[config.mk]
export PLATFORM = ihp-sg13g2
export DESIGN_NAME = proc_mem_arbiter
export DESIGN_NICKNAME = d
export VERILOG_FILES = /design/src/rtl/proc_mem_arbiter.sv
export SDC_FILE = /design/constraint.sdc
export NUM_CORES = 1
export LEC_CHECK = 0
export BUFFER_PORTS_ARGS = -buffer_cell sg13g2_buf_1
export CELL_PAD_IN_SITES_DETAIL_PLACEMENT = 1
export CELL_PAD_IN_SITES_GLOBAL_PLACEMENT = 1
export CORE_MARGIN = 20
export CORE_UTILIZATION = 28
export DETAILED_ROUTE_END_ITERATION = 10
export PLACE_DENSITY_LB_ADDON = 0.1
export SLEW_MARGIN = 20
export SYNTH_ARGS = -nofsm -noshare
export SYNTH_HDL_FRONTEND = slang
export SYNTH_SLANG_ARGS = --single-unit
[constraint.sdc]
create_clock -name clk -period 1.45 [get_ports clk]
set_input_delay 0.0725 -clock clk [delete_from_list [all_inputs] [get_ports clk]]
set_output_delay 0.0725 -clock clk [all_outputs]
set_load 0.05 [all_outputs]
[src/rtl/proc_mem_arbiter.sv]
// ============================================================================
// proc_mem_arbiter
//
// Purpose:
//   Merges the processor's instruction-memory (port 0) and data-memory
//   (port 1) val/rdy request streams onto one shared memory port, and routes
//   the in-order memory responses back to the port that issued each request.
//   Requests are arbitrated round-robin. Each accepted request has its
//   opaque[7:0] field replaced by a sequence tag (the tracking FIFO write
//   index). {port_id, original opaque} is remembered in an in-order tracking
//   FIFO so that each response can be steered back with its opaque restored.
//   Both the request path and the response path are purely combinational.
//
// Parameters:
//   p_max_inflight : tracking FIFO depth (max outstanding requests),
//                    power of two, 2..16.
//
// Ports:
//   clk                         : clock, all state updates on the rising edge
//   reset                       : asynchronous, active-low reset
//   imem_reqstream_msg/val/rdy  : port 0 request  (mem_req_4B_t, 77 bits)
//   imem_respstream_msg/val/rdy : port 0 response (mem_resp_4B_t, 47 bits)
//   dmem_reqstream_msg/val/rdy  : port 1 request  (mem_req_4B_t, 77 bits)
//   dmem_respstream_msg/val/rdy : port 1 response (mem_resp_4B_t, 47 bits)
//   mem_reqstream_msg/val/rdy   : merged request towards memory
//   mem_respstream_msg/val/rdy  : in-order response from memory
//
// Message layouts:
//   mem_req_4B_t  : {type[76:74], opaque[73:66], addr[65:34], len[33:32], data[31:0]}
//   mem_resp_4B_t : {type[46:44], opaque[43:36], test[35:34], len[33:32], data[31:0]}
//
// Optional feature (macro PROC_MEM_ARBITER_STATS_EN):
//   When defined, adds three free-running 32-bit statistics outputs:
//     stats_imem_grants : accepted port-0 requests
//     stats_dmem_grants : accepted port-1 requests
//     stats_conflicts   : cycles with both request vals high and a request
//                         accepted
//   When undefined, those ports and counters do not exist.
// ============================================================================
module proc_mem_arbiter #(
   parameter int p_max_inflight = 4
) (
   input  logic        clk,
   input  logic        reset,

   input  logic [76:0] imem_reqstream_msg,
   input  logic        imem_reqstream_val,
   output logic        imem_reqstream_rdy,

   output logic [46:0] imem_respstream_msg,
   output logic        imem_respstream_val,
   input  logic        imem_respstream_rdy,

   input  logic [76:0] dmem_reqstream_msg,
   input  logic        dmem_reqstream_val,
   output logic        dmem_reqstream_rdy,

   output logic [46:0] dmem_respstream_msg,
   output logic        dmem_respstream_val,
   input  logic        dmem_respstream_rdy,

   output logic [76:0] mem_reqstream_msg,
   output logic        mem_reqstream_val,
   input  logic        mem_reqstream_rdy,

   input  logic [46:0] mem_respstream_msg,
   input  logic        mem_respstream_val,
   output logic        mem_respstream_rdy
`ifdef PROC_MEM_ARBITER_STATS_EN
  ,output logic [31:0] stats_imem_grants,
   output logic [31:0] stats_dmem_grants,
   output logic [31:0] stats_conflicts
`endif
);

   localparam int PTR_W = $clog2(p_max_inflight);
   localparam int CNT_W = PTR_W + 1;

   // Opaque field positions inside the request / response messages
   localparam int REQ_OPQ_LSB  = 66;
   localparam int RESP_OPQ_LSB = 36;

   // -------------------------------------------------------------------------
   // State
   // -------------------------------------------------------------------------
   logic [CNT_W-1:0] count_q,  count_d;
   logic [PTR_W-1:0] wr_ptr_q, wr_ptr_d;
   logic [PTR_W-1:0] rd_ptr_q, rd_ptr_d;
   logic             prio_q,   prio_d;     // 0: imem favoured, 1: dmem favoured

   // Tracking FIFO payload; holds only data, so it needs no reset
   logic             fifo_port_q [p_max_inflight];
   logic             fifo_port_d [p_max_inflight];
   logic [7:0]       fifo_opq_q  [p_max_inflight];
   logic [7:0]       fifo_opq_d  [p_max_inflight];

   // -------------------------------------------------------------------------
   // Combinational control
   // -------------------------------------------------------------------------
   logic       full;
   logic       empty;
   logic       both_val;
   logic       any_val;
   logic       grant_dmem;
   logic       push;
   logic       pop;
   logic       stale;
   logic       head_port;
   logic [7:0] head_opq;
   logic [7:0] seq_tag;
   logic [7:0] grant_opq;
   logic [76:0] grant_msg;
   logic [46:0] fwd_msg;

   always_comb begin
      full     = (count_q == CNT_W'(p_max_inflight));
      empty    = (count_q == '0);
      both_val = imem_reqstream_val & dmem_reqstream_val;
      any_val  = imem_reqstream_val | dmem_reqstream_val;

      // Grant depends only on the two vals and prio, never on memory ready,
      // so the merged val/msg cannot flip while memory is stalling.
      grant_dmem = dmem_reqstream_val & (~imem_reqstream_val | prio_q);

      grant_msg = grant_dmem ? dmem_reqstream_msg : imem_reqstream_msg;
      grant_opq = grant_msg[REQ_OPQ_LSB +: 8];

      seq_tag = '0;
      seq_tag[PTR_W-1:0] = wr_ptr_q;
   end

   // -------------------------------------------------------------------------
   // Request path
   // -------------------------------------------------------------------------
   always_comb begin
      mem_reqstream_val  = any_val & ~full;
      mem_reqstream_msg  = grant_msg;
      mem_reqstream_msg[REQ_OPQ_LSB +: 8] = seq_tag;

      imem_reqstream_rdy = imem_reqstream_val & ~grant_dmem & mem_reqstream_rdy & ~full;
      dmem_reqstream_rdy = grant_dmem & mem_reqstream_rdy & ~full;

      push = mem_reqstream_val & mem_reqstream_rdy;
   end

   // -------------------------------------------------------------------------
   // Response path
   // -------------------------------------------------------------------------
   always_comb begin
      head_port = fifo_port_q[rd_ptr_q];
      head_opq  = fifo_opq_q[rd_ptr_q];

      fwd_msg = mem_respstream_msg;
      fwd_msg[RESP_OPQ_LSB +: 8] = head_opq;

      imem_respstream_msg = fwd_msg;
      dmem_respstream_msg = fwd_msg;

      imem_respstream_val = 1'b0;
      dmem_respstream_val = 1'b0;
      mem_respstream_rdy  = 1'b1;   // empty FIFO: drain stale responses

      if (!empty) begin
         imem_respstream_val = mem_respstream_val & ~head_port;
         dmem_respstream_val = mem_respstream_val &  head_port;
         mem_respstream_rdy  = head_port ? dmem_respstream_rdy : imem_respstream_rdy;
      end

      pop   = ~empty & mem_respstream_val & mem_respstream_rdy;
      stale =  empty & mem_respstream_val;
   end

   // -------------------------------------------------------------------------
   // Next state
   // -------------------------------------------------------------------------
   always_comb begin
      count_d  = count_q + CNT_W'(push) - CNT_W'(pop);
      wr_ptr_d = push ? wr_ptr_q + PTR_W'(1) : wr_ptr_q;
      rd_ptr_d = pop  ? rd_ptr_q + PTR_W'(1) : rd_ptr_q;

      // Round-robin only advances when there was an actual contest
      prio_d = prio_q;
      if (push && both_val) begin
         prio_d = ~grant_dmem;
      end

      fifo_port_d = fifo_port_q;
      fifo_opq_d  = fifo_opq_q;
      if (push) begin
         fifo_port_d[wr_ptr_q] = grant_dmem;
         fifo_opq_d[wr_ptr_q]  = grant_opq;
      end
   end

   always_ff @(posedge clk or negedge reset) begin
      if (!reset) begin
         count_q  <= '0;
         wr_ptr_q <= '0;
         rd_ptr_q <= '0;
         prio_q   <= 1'b0;
      end else begin
         count_q  <= count_d;
         wr_ptr_q <= wr_ptr_d;
         rd_ptr_q <= rd_ptr_d;
         prio_q   <= prio_d;
      end
   end

   always_ff @(posedge clk) begin
      fifo_port_q <= fifo_port_d;
      fifo_opq_q  <= fifo_opq_d;
   end

`ifdef PROC_MEM_ARBITER_STATS_EN
   // -------------------------------------------------------------------------
   // Statistics counters (wrap naturally at 2^32)
   // -------------------------------------------------------------------------
   logic [31:0] stats_imem_grants_q, stats_imem_grants_d;
   logic [31:0] stats_dmem_grants_q, stats_dmem_grants_d;
   logic [31:0] stats_conflicts_q,   stats_conflicts_d;

   always_comb begin
      stats_imem_grants_d = stats_imem_grants_q + 32'(push & ~grant_dmem);
      stats_dmem_grants_d = stats_dmem_grants_q + 32'(push &  grant_dmem);
      stats_conflicts_d   = stats_conflicts_q   + 32'(push &  both_val);
   end

   always_ff @(posedge clk or negedge reset) begin
      if (!reset) begin
         stats_imem_grants_q <= '0;
         stats_dmem_grants_q <= '0;
         stats_conflicts_q   <= '0;
      end else begin
         stats_imem_grants_q <= stats_imem_grants_d;
         stats_dmem_grants_q <= stats_dmem_grants_d;
         stats_conflicts_q   <= stats_conflicts_d;
      end
   end

   assign stats_imem_grants = stats_imem_grants_q;
   assign stats_dmem_grants = stats_dmem_grants_q;
   assign stats_conflicts   = stats_conflicts_q;
`endif

`ifndef SYNTHESIS
   // A response with nothing outstanding belongs to a request issued before
   // the last reset; it is swallowed, but worth flagging in simulation.
   always_ff @(posedge clk) begin
      if (reset && stale) begin
         $warning("proc_mem_arbiter: stale memory response dropped (no outstanding request)");
      end
   end
`endif

endmodule

==> reports/results.ini, run 1 <==
[power]
p_per_cell_area_nw_per_um2 = 881.4
total_leakage_power_nw = 891.6
seq_power_share_pct = 37.3
netSwitchingPower_w = 0.002760
power_report.internal_total_w = 0.004557
p_clk_share_pct = 10.6
switching_share_pct = 37.72
combPwrFrac_pct = 52.1
irDropWorstVdd_mv = 4.356

[synthesis]
synth_warnings = 1
postSynthCellCount = 393
ys_seq_area_share_pct = 33.25
syn_avg_cell_area_um2 = 16.50
synth_top_area_share_pct = 33.25
synthesis.area_um2 = 6483
postSynthRegisterBits = 44
post_synth_main_area_contributors = sg13g2_dfrbpq_1, sg13g2_mux2_1, sg13g2_buf_1
yosys.cell_types.count = 32
synth.largest_area_cell = sg13g2_dfrbpq_1

[timing]
worst_slew_pin_slew_ns = 0.3186
max_clock_freq_mhz = 753.1
setup-tns-final_ns = 0
hold_violations = 0
slew_limit_fails = 0
maxSlewHeadroom_pct = 87.29
final.period_utilization_pct = 91.57
post-route-worst-setup-slack_ns = 0.1222
report.final.setup_viol = 0
worst_clock_skew_ns = 0.001858
hold_ws_ns = 0.1237
min_period_ns = 1.328
rsz_0062_raised_after_global_routing = no
max_fanout_violation_count = 0

[cells_and_area]
final_layout_size_suffix_gt1_share_pct = 12.20
antenna_cells = 0
finalNonFillerCells = 549
final_net_count = 756
fillerInstances = 1588
final_cell_area_um2 = 8303
layout-area-overhead-vs-synth_pct = 28.07

[hold_path]
timing.hold.worst.class = in -> reg

[clock_tree]
cts.hold.buffers_added = 0
numClockSinks = 44
clk_transition_reported_paths_ns = 0.03
ctsRootBufferMaster = sg13g2_buf_8
cts_inserted_buffers = 9
cts_tree = built
htree_levels = 3
cts-root-to-sink-buffers = 2
clk-insertion-delay-late_ns = 0.17

[worst_setup_path]
slowest_stage = sg13g2_mux2_1
timing.critical_path.required_ns = 1.38
worstPathArrival_ns = 1.26
worstSetupEndpointType = output pin
worst-path-max-fanout = 8
critPathMaxStageDelay_ns = 0.24
path_type_of_the_worst_setup_path = reg -> out
critical_path_cell_list = o21ai_1 -> buf_8 -> buf_8 -> buf_1 -> mux2_1 -> buf_8
cp_common_cell = sg13g2_buf_8
setup.worst_path.start_class = flip-flop

[place]
place_hpwl_mm = 16.75
postPlaceCellArea_um2 = 8065
numPortBuffers = 254
place_congestion = 0.6103
dp_worst_setup_slack_ns = 0.1976
dpl.cell_count = 536

[routing]
drt_pass1_iterations = 4
dr_total_vias = 2715
detail_route.vias_per_cell = 4.945
route.detailed.drc = 0
detailedRoute.firstIterationViolations = 81
wl_per_cell_um = 34.06
finalWirelength_mm = 18.70
ant_nets = 0

[floorplan]
die_width_um = 192.2
num_io_pins = 386
placeableCoreArea_um2 = 22360
core.rowCount = 39
initial_core_util_pct = 28.99
num_tap_cells = 0
die_height_um = 192.2
die_area_um2 = 36930

[grt]
grt_antenna_before_repair = 0
grt.overflow.total = 0
grt_usage_pct = 6.462
grt_max_degree = 9
vias_in_the_first_global_route = 3058
grt_pass1_wl_mm = 25.72

[flow_run]
drv_cap = 0

[status]
result_of_the_run = complete, no violations

-- critical path, delay by kind of cell, from the launching register on --
family	cells	cell delay, ns
buf+inv	4	0.52
flops	1	0.18
compound gates	1	0.14
mux	1	0.24
-- layout by cell type (no fill, tap or decap), types with 2 or more instances in the layout --
cell type / n
sg13g2_dfrbpq_1: 44
sg13g2_xor2_1: 3
sg13g2_xnor2_1: 5
sg13g2_nand3b_1: 2
sg13g2_a22oi_1: 2
sg13g2_buf_8: 51
sg13g2_nor3_1: 5
sg13g2_nor2_1: 4
sg13g2_tiehi: 36
sg13g2_o21ai_1: 5
sg13g2_tielo: 6
sg13g2_inv_1: 9
sg13g2_buf_2: 9
sg13g2_mux2_1: 110
sg13g2_and2_1: 2
sg13g2_mux4_1: 9
sg13g2_buf_1: 227
sg13g2_nand2_1: 6
-- area by class of cell --
class / instances / area (um^2) / share of cell area [%]
multi-input combinational: 166 / 2847 / 34.29
timing repair buffer: 279 / 2734 / 32.93
sequential: 44 / 2156 / 25.96
tie: 42 / 304.8 / 3.671
clock buffer: 9 / 212.3 / 2.557
inverter: 5 / 27.22 / 0.3278
clock inverter: 4 / 21.77 / 0.2622
-- stage by stage --
step           utilization [%]  total power (W)
4_1_cts                  37.11         0.007428
2_1_floorplan                -         0.005887
3_3_place_gp             36.07         0.006604
6_report                 37.13         0.007318
5_1_grt                  37.13         0.007687
3_5_place_dp             36.07         0.006630
-- routing by layer --
metal | wire length [um] | part of all wire [%] | track usage, %
Metal5 | 0 | 0 | 0
Metal4 | 5 | 0.027 | 0.01219
Metal3 | 10390 | 56 | 12.44
Metal2 | 8299 | 44 | 13.43
-- final timing paths --
check	startpoint	depth (start not counted)	slack (ns)	endpoint
max in group asynchronous	reset	1	1.17	rd_ptr_q[1]$_DFFE_PN0P_
min reg2reg	fifo_port_q[1]$_DFFE_PP_	2	0.29	fifo_port_q[1]$_DFFE_PP_
max	prio_q$_DFFE_PN0P_	6	0.12	mem_reqstream_msg[10]
max reg2reg	count_q[1]$_DFF_PN0_	6	0.25	fifo_opq_q[26]$_DFFE_PP_
min	imem_reqstream_val	3	0.12	prio_q$_DFFE_PN0P_
min in group asynchronous	reset	1	0.26	count_q[0]$_DFF_PN0_
-- Yosys cell counts --
library cell,count
sg13g2_a21oi_1,1
sg13g2_a21oi_2,1
sg13g2_a22oi_1,2
sg13g2_and2_1,2
sg13g2_and4_1,1
sg13g2_buf_1,161
sg13g2_buf_2,2
sg13g2_buf_4,6
sg13g2_buf_8,7
sg13g2_dfrbpq_1,44
sg13g2_inv_1,5
sg13g2_mux2_1,110
sg13g2_mux2_2,1
sg13g2_mux4_1,9
sg13g2_nand2_1,6
sg13g2_nand2_2,1
sg13g2_nand2b_1,1
sg13g2_nand2b_2,1
sg13g2_nand3_1,1
sg13g2_nand3b_1,2
sg13g2_nand4_1,1
sg13g2_nor2_1,4
sg13g2_nor2_2,1
sg13g2_nor2b_1,1
sg13g2_nor3_1,5
sg13g2_nor4_2,1
sg13g2_o21ai_1,5
sg13g2_or2_1,1
sg13g2_tiehi,1
sg13g2_tielo,1
sg13g2_xnor2_1,5
sg13g2_xor2_1,3
-- what timing repair did --
| item | 4_1_cts | 5_1_grt |
|---|---|---|
| gates resized for setup | 0 | 2 |
| setup buffers | 0 | 0 |
| endpoints found under the hold margin | 0 | 0 |
| setup endpoints to repair | 0 | 13 |
-- cells by family after synthesis --
family | share of synthesized area (%)
AO/OA/AOI/OAI | 1.398
multiplexers | 36.38
XOR/XNOR | 1.791
AND/OR/NAND/NOR | 4.338
flip-flops | 33.25
buffers and inverters | 22.61
other | 0.2239
-- power groups by stage --
stage / Combinational, W / Clock [W] / Sequential (W)
floorplan: 0.00318 / 0 / 0.00271
global placement: 0.00386 / 0 / 0.00274
detailed placement: 0.00387 / 0 / 0.00276
CTS: 0.00389 / 0.000798 / 0.00274
global route: 0.00406 / 0.000842 / 0.00278
finish: 0.00381 / 0.000777 / 0.00273
-- registers in the layout, indices dropped and copies added (netlist names) --
signal,count
count_q,3
rd_ptr_q,2
fifo_port_q,4
prio_q,1
wr_ptr_q,2
fifo_opq_q,32
No activity file was read; power rests on OpenSTA's default activity.
==> inputs of run 2 (changes only) <==
- CTS_BUF_LIST: not set -> sg13g2_buf_16
- SETUP_SLACK_MARGIN: not set -> 0.2
==> run 2 against run 1 <==
Against the previous run:
- routed wire length up 2.3%
- setup slack better by 0.14 ns
- first-iteration DRC count rose by 6.2%
- combinational power is 4% higher
- highest routed layer unchanged
- count of clock-buffer cells in the layout unchanged
- clock power grew 66%
- register-to-register slack improved by 0.06 ns
- critical path depth did not move
- utilization is 2.2 points higher
- clock skew barely moved
- flip-flop and latch count did not move
- sequential share of layout area shrank 1.5 points
==> reports/results.ini, run 2 (synthesis gave the netlist of run 1 again) <==
[power]
switching_share_pct = 35.81  ; -1.9 points
netSwitchingPower_w = 0.002863  ; +3.7%
p_per_cell_area_nw_per_um2 = 907.7  ; +3.0%
total_leakage_power_nw = 873.3  ; -2.1%
irDropWorstVdd_mv = 4.352  ; about the same
p_clk_share_pct = 16.1  ; +5.5 points
power_report.internal_total_w = 0.005129  ; +13%
combPwrFrac_pct = 49.6  ; -2.5 points
seq_power_share_pct = 34.3  ; -3.0 points

[worst_setup_path]
worstPathArrival_ns = 1.12  ; -0.14 ns
setup.worst_path.start_class = flip-flop
worstSetupEndpointType = output pin
worst-path-max-fanout = 8  ; unchanged
path_type_of_the_worst_setup_path = reg -> out
rrSetupSlack_ns = 0.31  ; +0.06 ns
timing.critical_path.required_ns = 1.38  ; about the same

[cells_and_area]
fillerInstances = 1564  ; -1.5%
final_layout_size_suffix_gt1_share_pct = 17.51  ; +5.3 points
largest_register_ff_count = 32  ; unchanged
layout-area-overhead-vs-synth_pct = 35.82
antenna_cells = 0  ; unchanged
multiInputGateArea_um2 = 2854  ; +0.26%
layout_commonest_cell = sg13g2_buf_1
largest_register = fifo_opq_q
seqCellArea_um2 = 2156  ; unchanged
largest_regs = fifo_opq_q: 32 flops, fifo_port_q: 4 flops, count_q: 3 flops
final_net_count = 761  ; +0.66%
commonest_cells_after_routing_fill_and_taps_aside = sg13g2_buf_1, sg13g2_mux2_1, sg13g2_dfrbpq_1, sg13g2_buf_8, sg13g2_tiehi
postLayoutCoreUtil_pct = 39.38  ; +2.2 points

[timing]
report.final.setup_viol = 0  ; unchanged
worst_slew_pin_slew_ns = 0.2471  ; -0.07145 ns
worst_clock_skew_ns = 0.001781  ; -0.00007714 ns
rsz_0062_raised_after_global_routing = yes
setup-tns-final_ns = 0  ; unchanged
final.period_utilization_pct = 82.07  ; -9.5 points
hold_violations = 0  ; unchanged
max_fanout_violation_count = 0  ; unchanged
slew_limit_fails = 0  ; unchanged
maxSlewHeadroom_pct = 90.14  ; +2.8 points
min_period_ns = 1.190  ; -0.1378 ns
max_clock_freq_mhz = 840.3  ; +12%

[grt]
grt_antenna_before_repair = 0  ; unchanged
grt_pass1_wl_mm = 26.18  ; +1.8%
grt_util_metal2_pct = 14.05  ; +0.62 points
grt.overflow.total = 0  ; unchanged
globalRoutemetal3Util_pct = 12.52  ; +0.085 points
grt_max_degree = 9  ; unchanged
grt.busiest_layer = Metal2
grt_usage_pct = 6.622  ; +0.16 points
vias_in_the_first_global_route = 3095  ; +1.2%
grt_util_metal4_pct = 0.01219  ; unchanged

[clock_tree]
clk-insertion-delay-late_ns = 0.16  ; about the same
clk_transition_reported_paths_ns = 0.02  ; about the same
cts-root-to-sink-buffers = 2  ; unchanged
htree_levels = 3  ; unchanged
numClockSinks = 44  ; unchanged
cts_tree = built
cts_inserted_buffers = 9  ; unchanged
ctsRootBufferMaster = sg13g2_buf_16

[status]
result_of_the_run = complete, no violations

[routing]
detailedRoute.firstIterationViolations = 86  ; +6.2%
route.detailed.drc = 0  ; unchanged
detail_route.vias_per_cell = 4.940  ; about the same
drt_pass1_iterations = 4  ; unchanged
dr_total_vias = 2737  ; +0.81%
wl_per_cell_um = 34.53  ; +1.4%
finalWirelength_mm = 19.13  ; +2.3%
ant_nets = 0  ; unchanged

[floorplan]
placeableCoreArea_um2 = 22360  ; unchanged
num_io_pins = 386  ; unchanged
initial_core_util_pct = 28.99  ; unchanged
die_height_um = 192.2  ; unchanged
die_width_um = 192.2  ; unchanged
num_tap_cells = 0  ; unchanged
core.rowCount = 39  ; unchanged
die_area_um2 = 36930  ; unchanged

[place]
numPortBuffers = 254  ; unchanged
place_congestion = 0.6103  ; unchanged
place_hpwl_mm = 16.75  ; unchanged

[hold_path]
timing.hold.worst.class = in -> reg

[flow_run]
drv_cap = 0  ; unchanged

==> run 2: changes by cell type in the layout (fill, tap and decap cells not counted), moves of 5 or more <==
cell,before,now
sg13g2_buf_1,227,203
sg13g2_buf_4,1,21
sg13g2_buf_16,0,11
sg13g2_buf_8,51,44
sg13g2_buf_2,9,14
==> run 2: per-stage QoR <==
stage | total power, W | setup WS, ns | std cells | hold slack [ns] | area (um^2)
after global placement | 0.006604 | 0.2165 | 536 | 0.1453 | 8065
after detailed placement | 0.006630 | 0.1976 | 536 | 0.1453 | 8065
after global routing | 0.008368 | 0.1969 | 554 | 0.1318 | 8805
after CTS | 0.008019 | 0.1693 | 551 | 0.1191 | 8609
after floorplan | 0.005887 | 0.3215 | 433 | 0.1695 | 6773
final | 0.007993 | 0.2600 | 554 | 0.1336 | 8805
==> run 2: final cells by class <==
| type | count | share of cell area [%] |
|---|---|---|
| clock buffers | 9 | 4.636 |
| clock inverters | 4 | 0.2473 |
| inverters | 5 | 0.3091 |
| multi-input cells | 166 | 32.41 |
| flip-flops and latches | 44 | 24.48 |
| tie cells | 42 | 3.462 |
| repair buffers | 284 | 34.45 |
==> run 2: final timing paths <==
check | start | to | depth (start not counted)
min in group asynchronous | reset | count_q[0]$_DFF_PN0_ | 1
hold / removal | imem_reqstream_val | prio_q$_DFFE_PN0P_ | 3
hold reg to reg | fifo_port_q[1]$_DFFE_PP_ | fifo_port_q[1]$_DFFE_PP_ | 2
max in group asynchronous | reset | rd_ptr_q[1]$_DFFE_PN0P_ | 1
setup reg to reg | rd_ptr_q[0]$_DFFE_PN0P_ | count_q[1]$_DFF_PN0_ | 5
setup / recovery | prio_q$_DFFE_PN0P_ | mem_reqstream_msg[1] | 6
==> run 2: worst max-delay path, stage by stage (launching register included) <==
cell and delay (ns):
sg13g2_dfrbpq_1 0.18, sg13g2_o21ai_1 0.13, sg13g2_buf_8 0.12, sg13g2_buf_8 0.08, sg13g2_buf_4 0.12, sg13g2_mux2_1 0.17, sg13g2_buf_2 0.14
==> run 2: routing by layer <==
layer | vias up | wire [um]
Metal1 | 1495 | -
Metal2 | 1240 | 8693
Metal3 | 2 | 10440
Metal4 | 0 | 1
Metal5 | - | 0
==> run 2: repair_timing <==
item                                    4_1_cts  5_1_grt
endpoints found under the setup margin       52       61
pin swaps                                     1        0
gates cloned                                  0        0
hold buffers                                  0        0
setup buffers                                 2        3
gates resized for setup                      32       27
==> run 2: power groups by stage <==
stage | sequential (W) | clock (W) | combinational (W)
6_report | 0.00274 | 0.00129 | 0.00396
2_1_floorplan | 0.00271 | 0 | 0.00318
5_1_grt | 0.00280 | 0.00136 | 0.00421
3_5_place_dp | 0.00276 | 0 | 0.00387
4_1_cts | 0.00275 | 0.00132 | 0.00395
3_3_place_gp | 0.00274 | 0 | 0.00386
==> inputs of run 3 (changes only) <==
- clock period: 1.45 -> 1.2 ns (I/O delays scaled with it)
==> run 3 against run 2 <==
Against the previous run:
- flip-flop and latch count stayed put
- global-route usage is 0.36 points higher
- count of clock-buffer cells in the layout stayed put
- setup slack worse by 0.22 ns
- critical path type unchanged
- worst hold slack worse by 0.014 ns
- highest routed layer unchanged
- clock skew hardly changed
==> reports/results.ini, run 3 (synthesis gave the netlist of run 1 again) <==
[floorplan]
die_height_um = 192.2  ; unchanged
num_io_pins = 386  ; unchanged
num_tap_cells = 0  ; unchanged
die_area_um2 = 36930  ; unchanged
placeableCoreArea_um2 = 22360  ; unchanged
die_width_um = 192.2  ; unchanged
core.rowCount = 39  ; unchanged
initial_core_util_pct = 28.99  ; unchanged

[clock_tree]
numClockSinks = 44  ; unchanged
clk_transition_reported_paths_ns = 0.02  ; about the same
cts_tree = built
clk-insertion-delay-late_ns = 0.16  ; about the same
cts_inserted_buffers = 9  ; unchanged
ctsRootBufferMaster = sg13g2_buf_16
htree_levels = 3  ; unchanged
cts-root-to-sink-buffers = 2  ; unchanged

[timing]
slew_limit_fails = 0  ; unchanged
worst_clock_skew_ns = 0.001866  ; +0.00008561 ns
rsz_0062_raised_after_global_routing = yes
max_clock_freq_mhz = 863.3
max_fanout_violation_count = 0  ; unchanged
hold_violations = 0  ; unchanged
final.period_utilization_pct = 96.53
worst_slew_pin_slew_ns = 0.2299  ; -0.01722 ns
maxSlewHeadroom_pct = 90.83  ; +0.69 points
report.final.setup_viol = 0  ; unchanged
min_period_ns = 1.158
setup-tns-final_ns = 0  ; unchanged

[cells_and_area]
finalNonFillerCells = 579  ; +4.5%
largest_regs = fifo_opq_q: 32 flops, fifo_port_q: 4 flops, count_q: 3 flops
layout-area-overhead-vs-synth_pct = 55.33
largest_register_ff_count = 32  ; unchanged
final_layout_size_suffix_gt1_share_pct = 28.32  ; +11 points
final_net_count = 783  ; +2.9%
largest_register = fifo_opq_q
final_cell_area_um2 = 10070  ; +14%
antenna_cells = 0  ; unchanged
layout_commonest_cell = sg13g2_buf_1
commonest_cells_after_routing_fill_and_taps_aside = sg13g2_buf_1, sg13g2_buf_8, sg13g2_mux2_1

[routing]
detail_route.vias_per_cell = 4.853  ; -1.8%
dr_total_vias = 2810  ; +2.7%
route.metal4.wl_um = 16  ; +1500%
metal3_length_mm = 11.02  ; +5.6%
wl_per_cell_um = 35.15  ; +1.8%
detailedRoute.firstIterationViolations = 68  ; -21%
finalWirelength_mm = 20.35  ; +6.4%
metal2_wire_length_mm = 9.313  ; +7.1%
ant_nets = 0  ; unchanged
route.detailed.drc = 0  ; unchanged
drt_pass1_iterations = 3  ; -1

[place]
place_congestion = 0.6104  ; about the same
place_hpwl_mm = 18.19  ; +8.6%
postPlaceCellArea_um2 = 8794  ; +9.0%
dpl.cell_count = 542  ; +1.1%
numPortBuffers = 254  ; unchanged

[worst_setup_path]
worstPathArrival_ns = 1.10  ; -0.02 ns
buffer_and_inverter_count_on_the_worst_path = 4  ; unchanged
cp_common_cell = sg13g2_buf_8
worstSetupEndpointType = output pin
critical_path_cell_list = o21ai_1 -> buf_4 -> buf_8 -> buf_16 -> mux2_1 -> buf_8
path_type_of_the_worst_setup_path = reg -> out
setup.worst_path.start_class = flip-flop
r2r-end = count_q[2]$_DFF_PN0_
ff2ff_path_depth = 6  ; +1
timing.rr.start = rd_ptr_q[0]$_DFFE_PN0P_
timing.critical_path.max_delay_family = buffers and inverters
worst-path-max-fanout = 8  ; unchanged
timing.critical_path.required_ns = 1.14  ; -0.24 ns
critPathMaxStageDelay_ns = 0.18  ; about the same
rrSetupSlack_ns = 0.10  ; -0.21 ns
slowest_stage = sg13g2_mux2_1

[grt]
grt.overflow.total = 0  ; unchanged
vias_in_the_first_global_route = 3247  ; +4.9%
grt_pass1_wl_mm = 27.75  ; +6.0%
grt_usage_pct = 6.984  ; +0.36 points
grt_max_degree = 9  ; unchanged
grt_antenna_before_repair = 0  ; unchanged

[hold_path]
min-delay-start = mem_respstream_msg[35]
hold_path_depth = 0  ; -3
destination_of_the_worst_hold_path = dmem_respstream_msg[35]
timing.hold.worst.class = in -> out

[power]
fin_total_pwr_w = 0.01122  ; +40%
p_per_cell_area_nw_per_um2 = 1114  ; +23%
irDropWorstVdd_mv = 8.397  ; +93%
total_leakage_power_nw = 832.9  ; -4.6%

[flow_run]
drv_cap = 0  ; unchanged

[status]
result_of_the_run = complete, no violations

## run 3: cell types whose count changed in the layout (fill, tap and decap cells not counted), moves of 3 or more
cell           previous run  this run
sg13g2_mux2_1           110       101
sg13g2_buf_16            11        14
sg13g2_buf_8             44       107
sg13g2_mux2_2             1        10
sg13g2_buf_4             21         8
sg13g2_inv_1              9        12
sg13g2_buf_1            203       174
## run 3: how the worst max path moves through the flow
stage / from / endpoint / slack [ns] / cells past startpoint
after floorplan: rd_ptr_q[0]$_DFFE_PN0P_ / count_q[2]$_DFF_PN0_ / 0.20 / 5
after global placement: imem_reqstream_val / mem_reqstream_msg[41] / 0.04 / 8
after detailed placement: imem_reqstream_val / mem_reqstream_msg[76] / -0.009 / 8
after CTS: prio_q$_DFFE_PN0P_ / mem_reqstream_msg[76] / 0.01 / 6
after global routing: prio_q$_DFFE_PN0P_ / mem_reqstream_msg[59] / -0.03 / 5
final: prio_q$_DFFE_PN0P_ / mem_reqstream_msg[76] / 0.04 / 6
## run 3: power by group
part | switching [W] | internal (W)
Clock | 0.000469 | 0.00111
Sequential | 0.000295 | 0.00301
Combinational | 0.00294 | 0.00341
## run 3: per-layer routing
| metal | track usage (%) | part of all wire, % | vias up |
|---|---|---|---|
| Metal3 | 13.18 | 54 | 4 |
| Metal5 | 0 | 0 | - |
| Metal1 | - | - | 1547 |
| Metal4 | 0.04875 | 0.079 | 0 |
| Metal2 | 14.82 | 46 | 1259 |
## run 3: stage by stage
step / hold WS (ns) / utilization, % / setup slack, ns
2_1_floorplan: 0.1570 / - / 0.2031
3_3_place_gp: 0.1203 / 39.33 / 0.04295
3_5_place_dp: 0.1203 / 39.33 / -0.008859
4_1_cts: 0.1203 / 44.08 / 0.01455
5_1_grt: 0.1208 / 45.03 / -0.03473
6_report: 0.1201 / 45.03 / 0.04169
## run 3: timing repair
action,4_1_cts,5_1_grt
pin swaps,5,2
resized for setup,80,28
setup buffers,16,5
cloned,0,0
setup endpoints to repair,122,131
endpoints found under the hold margin,0,0
hold buffers,0,0
## run 3: area by class of cell
cell class | instances | area, um^2
Inverter | 5 | 27.22
Clock buffer | 9 | 408.2
Fill cell | 1485 | 12290
Clock inverter | 7 | 38.10
Multi-Input combinational cell | 166 | 2894
Tie cell | 42 | 304.8
Sequential cell | 44 | 2159
Timing Repair Buffer | 306 | 4238
## run 3: worst register-to-register path, stage by stage (launching register included)
cell             delay (ns)
sg13g2_dfrbpq_2        0.21
sg13g2_mux4_1          0.28
sg13g2_mux2_2          0.19
sg13g2_nand2_2         0.05
sg13g2_buf_1           0.08
sg13g2_nor2_2          0.03
sg13g2_nor4_2          0.13
